==> config.mk <==
export PLATFORM = asap7
export DESIGN_NAME = fetch_unit
export DESIGN_NICKNAME = d
export VERILOG_FILES = /design/src/rtl/fetch_unit.sv
export SDC_FILE = /design/constraint.sdc
export NUM_CORES = 1
export LEC_CHECK = 0
export CAP_MARGIN = 20
export CORE_MARGIN = 1
export CORE_UTILIZATION = 50
export CORNER = BC
export CTS_CLUSTER_DIAMETER = 5
export DETAILED_ROUTE_END_ITERATION = 8
export DONT_BUFFER_PORTS = 1
export PLACE_DENSITY = 0.65
export SLEW_MARGIN = 25
export SYNTH_ARGS = -nofsm -noshare
export SYNTH_HDL_FRONTEND = slang
export SYNTH_SLANG_ARGS = --single-unit
==> constraint.sdc <==
# times in ps, capacitances in fF
create_clock -name clk -period 228 [get_ports clk]
set_input_delay 11.4 -clock clk [delete_from_list [all_inputs] [get_ports clk]]
set_output_delay 11.4 -clock clk [all_outputs]
set_load 2 [all_outputs]
==> src/rtl/fetch_unit.sv <==
// Instruction fetch stage: owns the program counter, drives the program memory
// address and registers the returned word with a valid flag for decode.
module fetch_unit #(
    parameter int p_size = 6,
    parameter int i_size = 24,
    parameter logic [i_size-1:0] HALT_WORD = {i_size{1'b1}}
) (
    input  logic              clk,
    input  logic              reset,
    input  logic              start,
    input  logic              stall,
    input  logic              branch_abs,
    input  logic              branch_rel,
    input  logic [p_size-1:0] branch_target,
    input  logic [p_size-1:0] branch_offset,
    input  logic [i_size-1:0] mem_instr,
    output logic [p_size-1:0] address,
    output logic [i_size-1:0] instr_out,
    output logic [p_size-1:0] instr_pc,
    output logic              instr_valid,
    output logic              halted
);

    typedef enum logic [1:0] {IDLE, RUN, HALT} state_t;

    localparam logic [p_size-1:0] PC_ONE = {{(p_size-1){1'b0}}, 1'b1};

    state_t            state, state_nxt;
    logic [p_size-1:0] pc, pc_nxt;
    logic [i_size-1:0] instr_out_nxt;
    logic [p_size-1:0] instr_pc_nxt;
    logic              instr_valid_nxt;

    assign address = pc;

    always_ff @(posedge clk or posedge reset) begin
        if (reset) begin
            state       <= IDLE;
            pc          <= '0;
            instr_out   <= '0;
            instr_pc    <= '0;
            instr_valid <= 1'b0;
            halted      <= 1'b0;
        end else begin
            state       <= state_nxt;
            pc          <= pc_nxt;
            instr_out   <= instr_out_nxt;
            instr_pc    <= instr_pc_nxt;
            instr_valid <= instr_valid_nxt;
            halted      <= (state_nxt == HALT);
        end
    end

    // A branch only counts when the issued word is live; it kills the word
    // currently at pc, giving the single bubble cycle.
    always_comb begin
        state_nxt       = state;
        pc_nxt          = pc;
        instr_out_nxt   = instr_out;
        instr_pc_nxt    = instr_pc;
        instr_valid_nxt = instr_valid;
        case (state)
            IDLE: begin
                instr_valid_nxt = 1'b0;
                if (start) state_nxt = RUN;
            end
            RUN: begin
                if (instr_valid && (branch_abs || branch_rel)) begin
                    pc_nxt          = branch_abs ? branch_target : (instr_pc + branch_offset);
                    instr_valid_nxt = 1'b0;
                end else if (stall) begin
                    pc_nxt = pc;
                end else if (mem_instr == HALT_WORD) begin
                    state_nxt       = HALT;
                    instr_valid_nxt = 1'b0;
                end else begin
                    instr_out_nxt   = mem_instr;
                    instr_pc_nxt    = pc;
                    instr_valid_nxt = 1'b1;
                    pc_nxt          = pc + PC_ONE;
                end
            end
            HALT: begin
                instr_valid_nxt = 1'b0;
            end
            default: begin
                state_nxt       = IDLE;
                instr_valid_nxt = 1'b0;
            end
        endcase
    end

endmodule

Yosys cells after proc, flatten, opt, wreduce, memory -nomap -nowiden
Cells that the tools add are included. W data, S select, Z words.

Register bits: 40. Input bits: 42. Output and inout port bits: 38. Word-level logic and storage cells: 36.

$add $sub $neg: 2. Equality and inequality tests: 7. Muxes and demuxes: 13. Bitwise gates (word level): 3. Reduce and logical (&&, ||, !) cells: 5.

Operator list (number): $eq A24 B24 Y1 const B (1); $mux W6 (4); $mux W2 (4); $add A6 B1 Y6 const B (1); $add A6 B6 Y6 (1); $pmux W2 S3 (1); $eq A2 B2 Y1 const B (2); $mux W1 (4); $reduce_and A4 Y1 (1); $ne A3 B3 Y1 const B (1); $not A1 Y1 (3); $reduce_and A3 Y1 (1); $eq A2 B1 Y1 const B (1); $logic_not A2 Y1 (1); $ne A2 B1 Y1 const B (1); $ne A2 B2 Y1 const B (1); $logic_and A1 B1 Y1 (1); $logic_or A1 B1 Y1 (1).

Logic depth before layout (Yosys ltp)
Gate-level depths: netlist of the first run.

Word-level depth: 6. Depth in mapped cells: 9. Mapped depth without buffers: 9.

Least setup slack after synthesis of the first run
No wires, ideal clock.

Path kind: reg2reg. Start point: register instr_pc[0]. End point: register pc[4] (netlist: address[4]). Library setup time: 14.9 ps. Data arrival time: 195.6 ps. Required time: 213.1 ps. Path slack: 17.5 ps. Cell stages (with the launch flop): 10. Path buffers: 0. Clock period less this slack: 210.5 ps. Cells stage by stage: DFFASRHQNx1 -> INVx1 -> AND2x2 -> FAx1 -> INVx1 -> MAJx2 -> AO21x1 -> AOI21x1 -> AO32x1 -> AO22x1.

Cells in the longest elaborated chain, start to end: 3.

Ends and longest elaborated chain: from (decl) (line 19) `output logic [p_size-1:0] instr_pc,`; from (signal assigned) (line 48) `instr_pc <= instr_pc_nxt;`; $add A6 B6 Y6 (line 69) `pc_nxt = branch_abs ? branch_target : (instr_pc + branch_offset);`; $mux W6 (line 69); $mux W6 (line 68) `if (instr_valid && (branch_abs || branch_rel)) begin`; to (signal assigned) (line 46) `pc <= pc_nxt;`; to (decl) (line 29) `logic [p_size-1:0] pc, pc_nxt;`.

Every way passes these cells. A chain may end at the register's enable or synchronous reset.

Final worst setup path of the first run
Start point: register instr_pc[0]. End point: register pc[2] (netlist: address[2]).

The elaborated chain is that of the path after synthesis.

==> qor.csv, run 1 <==
stage,metric,value,unit
timing,Finish-stage setup viols,0,
synthesis,top post-synthesis cells by area,"DFFASRHQNx1 (42%), OA21x2 (11%), NAND2x1 (10%)",
finish,final core occ,66.32,%
placed_design,routability cong.,0.5284,
global_routing,gr usage total,8.933,%
min_path,HP Start,stall,
finish,Final Instance Area,44.96,sq um
routing,routed length on M4,97,microns
timing,Final Hold Fails,0,
timing,fmax,4.534,GHz
routing,First DRT Iteration DRCs,82,
setup_path,Worst EP required,256,ps
synthesis,#FFs+latches synth,39,
power,Worst IR Drop VDD,0.004600,V
synthesis,synth unique cells,37,
die,Site Rows,30,
status,outcome,"finished, final reports clean",
timing,minimum clock period,220.5,ps
finish,fin nets,430,
synthesis,area share of the largest cell type after synthesis,41.69,%
routing,vias per cell,6.199,
setup_path,Critical-path top delay cell,DFFASRHQNx1,
routing,DRT Pass-1 Iters,4,
cts,Root Driver,BUFx2,
timing,Clock Skews,4.459,ps
setup_path,Worst R2R Start,instr_pc[0],
cts,H-tree levels,2,
setup_path,Setup CP Type,reg -> reg,
finish,ANT cells,0,
setup_path,slowest cell delay on critical path,52,ps
cts,TritonCTS clock tree,built,
min_path,Hold Path Class,in -> reg,
cts,post-cts sizing count,0,
finish,area growth from synthesis to layout,26.81,%
timing,Pins Over Slew Limit,0,
cts,"Clk Latency, worst-skew pair",40,ps
flow_run,MaxCap Viol Count,0,
finish,Filler cells,370,
timing,RSZ-0062 raised after global routing,false,
routing,drt total wl,773,microns
timing,Max-slew headroom,81.66,%
cts,TritonCTS Buffers,5,
placed_design,HPWL after DPL,535.4,microns
routing,Final ANT Viol Nets,0,
synthesis,Most used DFF post-synth,DFFASRHQNx1,
synthesis,sequential share of the synthesized area,41.69,%
die,Die H,10.42,microns
setup_path,critical path launch point type,register,
synthesis,Synth Area per Inst,0.1374,sq um
synthesis,Synth area leader,DFFASRHQNx1,
routing,drt wl/cell,1.725,microns
setup_path,CP Capture Type,register,
setup_path,Worst Setup SP,instr_pc[0],
finish,share of cells above drive strength 1,44.33,%
die,Die ar.,108.6,sq um
die,Starting Density,52.30,%
timing,Worst-Margin Slew,58.70,ps
setup_path,CP arrival,248,ps
placed_design,Port Buffers,0,
power,Design Power,0.9906,mW
routing,DRC Markers,0,
cts,"CTS clk-pin slew, worst paths",27,ps
die,Core ar.,67.80,sq um
synthesis,Synth Warn #,1,
power,Leak,22.57,nW
setup_path,worst-path cell chain,INVx1 -> AND2x2 -> FAx1 -> XNOR2x2 -> XNOR2x2 -> OA21x2 -> BUFx2 -> OA21x2 -> OAI22x1,
cts,Max Root-Sink Buffers,2,
global_routing,GRT overflow,0,
setup_path,CP Max Fanout,3,
timing,TNS Setup,0,ps
timing,fin crit share,96.73,%
global_routing,vias in the first global route,2689,
synthesis,Async SR Flop Fraction,100.0,%
placed_design,area post-placement,38.11,sq um
setup_path,Reg2Reg Setup Slack,7,ps
global_routing,largest net degree at the start of global routing,24,
die,Die W,10.42,microns
routing,vias post-DR,2777,
routing,M2 wire length,279,microns
synthesis,Synth Cell Area,35.46,sq um
global_routing,first-pass GRT wire length,1.256,mm
die,# IOs,80,
cts,clk sinks,39,
power,PwrDens,22030,nW/um^2
routing,M3 wire len,346,microns
synthesis,Mapped Cells,258,
registers in the layout (all words and copies together) (netlist names):
name         cells
address          6
instr_pc         6
instr_out       24
halted           1
state            1
instr_valid      1
cell families (layout without fill, tap and decap cells):
kind of cell    count (synthesis)  count (layout)  share of synthesized area (%)
simple gates                   79              79                          20.27
compound gates                 69              69                          23.07
buf+inv                        62             154                          11.18
flops                          39              39                          41.69
xor+xnor                        6               6                          2.714
fa+ha+maj                       2               2                         0.9457
other cells                     1              39                         0.1234
worst paths after layout:
path / endpoint / depth (start not counted)
worst max-delay path: address[2] / 9
worst min-delay path: halted / 4
worst max register to register: address[2] / 9
worst min register to register: address[2] / 1
max in group asynchronous: instr_pc[5] / 4
min in group asynchronous: instr_out[9] / 4
placed cells by master, fill, tap and decap left out, types with 3 or more instances in the layout:
master and n:
AO221x1 4, NOR2x1 3, BUFx3 8, INVx1 49, AND4x1 6, DFFASRHQNx1 39
TIEHIx1 39, AND5x1 4, OA21x2 37, OR3x1 4, OR2x2 5, AND3x1 3
BUFx2 92, AOI211x1 3, AND2x2 9, NAND2x1 41, AO21x1 8, OA211x2 4
XNOR2x2 4
cells in the mapped netlist, drive strengths merged (3+ instances only):
cell type,n
AND5,4
OA211,4
BUF,12
DFFASRHQN,39
INV,50
AO221,4
AO21,8
AND3,3
NAND2,41
XNOR2,4
AND4,7
OR2,5
AOI211,3
NOR2,3
OR3,4
OA21,37
OR4,3
AND2,9
where the power goes:
part	total (mW)	internal [mW]	switching (mW)
clock	0.128	0.0402	0.0879
sequential	0.392	0.323	0.0692
combinational	0.470	0.243	0.227
total	0.991	0.606	0.384
per-layer routing:
metal	share of wire (%)	GRT usage [%]	up-vias
M1	-	-	1064
M2	36	18.79	1471
M3	45	17.02	191
M4	13	4.656	51
M5	6.3	3.536	0
M6	0	0	0
M7	0	0	-
area by class of cell:
class                   instances  area, sq um  area share (%)
repair buffers                 96        7.261           16.15
flip-flops and latches         39        14.78           32.88
clock inverters                 2       0.1458          0.3243
tie cells                      39        1.706           3.794
well taps                      60        1.750           3.891
clock buffers                   6       0.4374          0.9728
multi-input cells             156        16.68           37.09
inverters                      50        2.202           4.896
metrics by stage:
stage                     setup WS (ps)  instances  hold WS (ps)
after global routing              2.595        448       0.05074
after CTS                         8.197        448        0.5714
after global placement            25.30        354         16.38
final                             7.462        448         1.393
after floorplan                   17.47        296         16.28
after detailed placement          23.10        354         16.48
worst max-delay path: cells and delay by family, from the launching register on:
family | cells | cell delay (ps)
buffers and inverters | 2 | 24
xor gates and xnor gates | 2 | 51
AOI/OAI and AO/OA | 3 | 42
adders and majority gates | 1 | 21
and+or+nand+nor | 1 | 18
DFF | 1 | 52
timing repair:
action	CTS	global route
hold buffers	86	0
setup buffers	0	0
setup endpoints to repair	0	0
hold endpoints to repair	48	0
(Power assumes the default switching activity.)
==> run 2: changes to the inputs <==
Settings changed: CORE_UTILIZATION 50 to 45, CTS_BUF_LIST set to BUFx16f_ASAP7_75t_R, PLACE_DENSITY 0.65 to 0.59.
==> run 2 against run 1 <==
Effect of this change: the run now ends with hold timing unresolved; critical path depth is the same; clock power grew 140%; sequential cell count unchanged; largest power group unchanged; worst setup slack better by 12 ps; highest routed layer unchanged; via count down 7.5%; global-route usage decreased by 1.4 points; first-iteration DRC count down 61%; cell area shrank 3.5%; routed wire length decreased by 7.1%.
==> qor.csv, run 2 (same netlist as run 1, synthesis figures left out) <==
stage,metric,value,unit
status,outcome,finished with violations,
status,failing checks,hold timing,
finish,fin nets,392,
timing,Clock Skews,2.704,ps
die,Die H,10.88,microns
setup_path,Critical-path top delay cell,DFFASRHQNx1,
cts,H-tree levels,2,
placed_design,Port Buffers,0,
setup_path,reg2reg end,address[4],
cts,"CTS clk-pin slew, worst paths",10,ps
setup_path,CP dominant cell by count,INVx1,
die,Die ar.,118.3,sq um
cts,TritonCTS clock tree,built,
setup_path,Worst R2R Start,instr_pc[0],
setup_path,Worst EP required,246,ps
cts,Max Root-Sink Buffers,2,
timing,Pins Over Slew Limit,0,
min_path,Hold Crit Depth,3,
die,Starting Density,46.63,%
global_routing,GRT overflow,0,
setup_path,CP arrival,226,ps
power,clock power share,27.1,%
routing,drt wl/cell,1.738,microns
cts,TritonCTS Buffers,5,
timing,Max-slew headroom,73.02,%
min_path,HP Start,branch_target[3],
flow_run,MaxCap Viol Count,0,
timing,Finish-stage setup viols,0,
routing,First DRT Iteration DRCs,32,
routing,DRT Pass-1 Iters,4,
power,PwrDens,26580,nW/um^2
global_routing,vias in the first global route,2509,
finish,multi-input logic area,16.68,sq um
setup_path,CP Max Fanout,3,
timing,fmax,4.804,GHz
routing,drt total wl,718,microns
min_path,Hold Path Class,in -> reg,
setup_path,worst-path cell chain,INVx1 -> AND2x2 -> FAx1 -> INVx1 -> MAJx2 -> AO21x1 -> AOI21x1 -> AO32x1 -> AO22x1,
global_routing,gr usage total,7.496,%
setup_path,worst-case reg-to-reg path depth,9,
timing,TNS Setup,0,ps
setup_path,Setup CP Type,reg -> reg,
timing,Fin Hold WS,-0.3411,ps
finish,"commonest non-fill, non-tap cells in the layout","BUFx2 (52), INVx1 (49), NAND2x1 (41)",
setup_path,critical path launch point type,register,
placed_design,HPWL after DPL,532.3,microns
finish,Filler cells,458,
die,Core ar.,76.05,sq um
cts,"Clk Latency, worst-skew pair",32,ps
power,Worst IR Drop VDD,0.006162,V
timing,Final Hold Fails,1,
die,Die W,10.88,microns
power,sw frac,34.46,%
routing,vias per cell,6.223,
setup_path,CP Capture Type,register,
finish,Largest register FFs,24,
setup_path,Reg2Reg Setup Slack,20,ps
power,Seq pwr share,34.5,%
timing,fin crit share,91.29,%
finish,ANT cells,0,
cts,Root Driver,BUFx16f,
routing,DRC Markers,0,
finish,share of cells above drive strength 1,38.11,%
min_path,Hold Path Sink,address[3],
setup_path,slowest cell delay on critical path,48,ps
global_routing,largest net degree at the start of global routing,40,
finish,"commonest non-fill, non-tap cell in the layout",BUFx2,
routing,vias post-DR,2570,
finish,area growth from synthesis to layout,22.33,%
timing,RSZ-0062 raised after global routing,false,
power,Internal Pwr Total,0.7555,mW
timing,Worst-Margin Slew,86.34,ps
finish,sequential cell area,14.78,sq um
power,Leak,22.05,nW
global_routing,first-pass GRT wire length,1.152,mm
timing,minimum clock period,208.2,ps
cts,clk sinks,39,
die,# IOs,80,
placed_design,routability cong.,0.5416,
power,Comb power frac,38.4,%
die,Site Rows,32,
finish,"Most flops, register",instr_out,
power,NetSw,0.3972,mW
routing,Final ANT Viol Nets,0,
## run 2: cell count changes in the layout (fill, tap and decap cells not counted)
cell / before / now
BUFx2: 92 / 52
INVx3: 2 / 1
BUFx16f: 0 / 5
INVx4: 0 / 1
BUFx6f: 2 / 1
BUFx3: 8 / 5
## run 2: routing by layer
metal	routed length [microns]	track usage, %	share of wire (%)
M5	45	3.299	6.3
M6	0	0	0
M2	281	16.74	39
M4	80	3.644	11
M7	0	0	0
M3	311	13.43	43
## run 2: through the flow
step | cell area, sq um | cells | utilization, % | setup WS [ps] | total power, mW
2_1_floorplan | 37.12 | 296 | - | 17.47 | 0.7832
3_3_place_gp | 37.82 | 354 | 49.73 | 24.70 | 0.8051
3_5_place_dp | 37.82 | 354 | 49.73 | 22.07 | 0.8063
4_1_cts | 43.38 | 413 | 57.04 | 18.85 | 1.161
5_1_grt | 43.38 | 413 | 57.04 | 10.17 | 1.192
6_report | 43.38 | 413 | 57.04 | 19.85 | 1.153
## run 2: worst max path at each step
stage,from,endpoint,slack [ps],cells after the start
after floorplan,instr_pc[0],address[4],17,9
after global placement,instr_pc[0],address[4],25,9
after detailed placement,instr_pc[0],address[4],22,9
after CTS,instr_pc[0],address[4],19,9
after global routing,instr_pc[0],address[4],10,9
final,instr_pc[0],address[4],20,9
## run 2: repair_timing
action / in CTS / in global routing
resized for setup: 0 / 0
hold buffers: 52 / 0
setup buffers: 0 / 0
hold endpoints to repair: 66 / 0
## run 2: power by group through the flow
stage	combinational, mW	sequential [mW]	clock (mW)
5_1_grt	0.466	0.404	0.322
6_report	0.442	0.398	0.312
3_5_place_dp	0.405	0.401	0
4_1_cts	0.446	0.398	0.317
3_3_place_gp	0.404	0.401	0
2_1_floorplan	0.401	0.382	0
## run 2: critical path: cells and delay by family, from the launching register on
kind,cells,cell delay [ps]
AO/OA/AOI/OAI,4,58
flip-flops,1,48
adder cells (fa/ha/maj),2,45
buffers and inverters,2,24
AND/OR/NAND/NOR,1,18
## run 2: layout make-up
class	count	area share, %
multi-input combinational	156	38.45
clock inverter	2	0.3697
inverter	50	5.076
tie	39	3.933
sequential	39	34.08
tap	64	4.303
clock buffer	5	3.697
timing repair buffer	58	10.08
==> run 3: changes to the inputs <==
--- a/config.mk
+++ b/config.mk
@@ -11,5 +11,5 @@
 export CORNER = BC
 export CTS_BUF_LIST = BUFx16f_ASAP7_75t_R
-export CTS_CLUSTER_DIAMETER = 5
+export CTS_CLUSTER_DIAMETER = 40
 export DETAILED_ROUTE_END_ITERATION = 8
 export DONT_BUFFER_PORTS = 1
==> constraint.sdc (replaced) <==
# times in ps, capacitances in fF
create_clock -name clk -period 228 [get_ports clk]
set_input_delay 34.2 -clock clk [delete_from_list [all_inputs] [get_ports clk]]
set_output_delay 34.2 -clock clk [all_outputs]
set_load 2 [all_outputs]
==> run 3 against run 2 <==
Effect of this change: the run now ends clean; combinational power is 7.9% lower; sequential cell count did not move; register-to-register slack worse by 2 ps; non-clock buffer count down 48; clock power decreased by 2%; sequential share of layout area up 2.9 points; cell count down 11%; critical path depth unchanged; hold slack better by 5.0 ps; worst setup slack worse by 2.3 ps; power shrank 3.5%; clock skew up 0.051 ps; critical path type unchanged; critical endpoint unchanged; largest power group unchanged; highest routed layer unchanged.
==> qor.csv, run 3 (same netlist as run 1, synthesis figures left out) <==
stage,metric,value,unit
global_routing,GRT overflow,0,
timing,minimum clock period,210.5,ps
die,Core ar.,76.05,sq um
timing,Fin Hold WS,4.676,ps
timing,Final Hold Fails,0,
routing,M3 wire len,286,microns
setup_path,crit path buf inv count,2,
global_routing,gr usage total,7.090,%
global_routing,M3 Track Usage GR,11.81,%
min_path,Hold Path Class,in -> reg,
cts,total setup buffers inserted after CTS,0,
cts,post-cts sizing count,0,
cts,H-tree levels,2,
setup_path,Setup CP Type,reg -> reg,
global_routing,M4 GRT Util,3.912,%
routing,Final ANT Viol Nets,0,
die,Die ar.,118.3,sq um
routing,drt total wl,688,microns
cts,Root Driver,BUFx16f,
power,Worst IR Drop VDD,0.008891,V
die,Starting Density,46.63,%
cts,"CTS clk-pin slew, worst paths",10,ps
routing,drt wl/cell,1.880,microns
global_routing,M2 Use GR,16.80,%
routing,routed length on M4,92,microns
timing,fmax,4.752,GHz
finish,area growth from synthesis to layout,12.79,%
timing,RSZ-0062 raised after global routing,false,
global_routing,largest net degree at the start of global routing,40,
finish,share of cells above drive strength 1,28.15,%
setup_path,slowest cell delay on critical path,48,ps
power,PwrDens,27810,nW/um^2
timing,Clock Skews,2.755,ps
flow_run,MaxCap Viol Count,0,
cts,"Clk Latency, worst-skew pair",32,ps
timing,Max-slew headroom,70.63,%
setup_path,Critical-path top delay cell,DFFASRHQNx1,
placed_design,Post-Place Cells,358,
setup_path,critical path launch point type,register,
die,Site Rows,32,
finish,"Most flops, register",instr_out,
finish,"commonest non-fill, non-tap cells in the layout","INVx1 (50), NAND2x1 (41), DFFASRHQNx1 (39), TIEHIx1 (39), OA21x2 (37)",
global_routing,first-pass GRT wire length,1.102,mm
routing,M2 wire length,266,microns
routing,DRT Pass-1 Iters,4,
cts,clk sinks,39,
finish,fin nets,344,
cts,TritonCTS clock tree,built,
setup_path,CP arrival,228,ps
setup_path,CP dominant cell by count,INVx1,
timing,Worst-Margin Slew,93.99,ps
finish,final std cells w/o fill,366,
status,outcome,"finished, final reports clean",
cts,# hold bufs at CTS,0,
setup_path,worst-path cell chain,INVx1 -> AND2x2 -> FAx1 -> INVx1 -> MAJx2 -> AO21x1 -> AOI21x1 -> AO32x1 -> AO22x1,
placed_design,Port Buffers,0,
timing,Pins Over Slew Limit,0,
finish,ANT cells,0,
placed_design,HPWL after DPL,543.6,microns
timing,TNS Setup,0,ps
setup_path,Crit path max-delay family,compound AO/OA/AOI/OAI gates,
finish,Largest register FFs,24,
routing,vias per cell,6.503,
die,Die H,10.88,microns
routing,vias post-DR,2380,
die,Die W,10.88,microns
finish,Filler cells,426,
global_routing,GRT Max-Usage Layer,M2,
timing,Finish-stage setup viols,0,
timing,fin crit share,92.30,%
power,Leak,19.92,nW
routing,DRC Markers,0,
setup_path,CP Capture Type,register,
die,# IOs,80,
finish,"commonest non-fill, non-tap cell in the layout",INVx1,
global_routing,vias in the first global route,2235,
placed_design,area post-placement,38.23,sq um
cts,TritonCTS Buffers,5,
cts,Max Root-Sink Buffers,2,
setup_path,Worst EP required,246,ps
routing,First DRT Iteration DRCs,74,
setup_path,CP Max Fanout,3,
placed_design,routability cong.,0.5378,
finish,Final Instance Area,39.99,sq um
run 3: area by class of cell:
type / count / area, sq um / share of cell area, %
clock buffer: 5 / 1.604 / 4.010
clock inverter: 3 / 0.1604 / 0.4010
inverter: 50 / 2.202 / 5.505
multi-input combinational: 156 / 16.68 / 41.71
sequential: 39 / 14.78 / 36.97
tap: 64 / 1.866 / 4.666
tie: 39 / 1.706 / 4.265
timing repair buffer: 10 / 0.9914 / 2.479
run 3: worst register-to-register path, stage delays in order, from the launching register on:
cell         delay, ps
DFFASRHQNx1         48
INVx1               11
AND2x2              18
FAx1                21
INVx1               13
MAJx2               25
AO21x1              17
AOI21x1              8
AO32x1              18
AO22x1              16
run 3: final timing paths:
| kind | slack, ps | from | depth (start not counted) | to |
|---|---|---|---|---|
| setup reg to reg | 18 | instr_pc[0] | 9 | address[4] |
| hold reg to reg | 42 | address[2] | 1 | address[2] |
| setup / recovery | 18 | instr_pc[0] | 9 | address[4] |
| hold / removal | 5 | mem_instr[20] | 1 | instr_out[20] |
| max in group asynchronous | 188 | reset | 2 | instr_out[15] |
| min in group asynchronous | 16 | reset | 2 | instr_out[9] |
run 3: where the power goes:
part	total [mW]	switching, mW	internal (mW)
combinational	0.407	0.208	0.198
sequential	0.399	0.0719	0.327
clock	0.307	0.104	0.203
run 3: metrics by stage:
step,util [%],setup slack (ps),power (mW)
floorplan,-,17.47,0.7832
global placement,50.27,21.43,0.8103
detailed placement,50.27,20.81,0.8108
CTS,52.59,17.88,1.118
global route,52.59,9.325,1.150
finish,52.59,17.55,1.112
run 3: metal layers:
metal / share of wire, % / up-vias
M1: - / 892
M2: 39 / 1280
M3: 42 / 164
M4: 13 / 44
M5: 6.3 / 0
M6: 0 / 0
M7: 0 / -
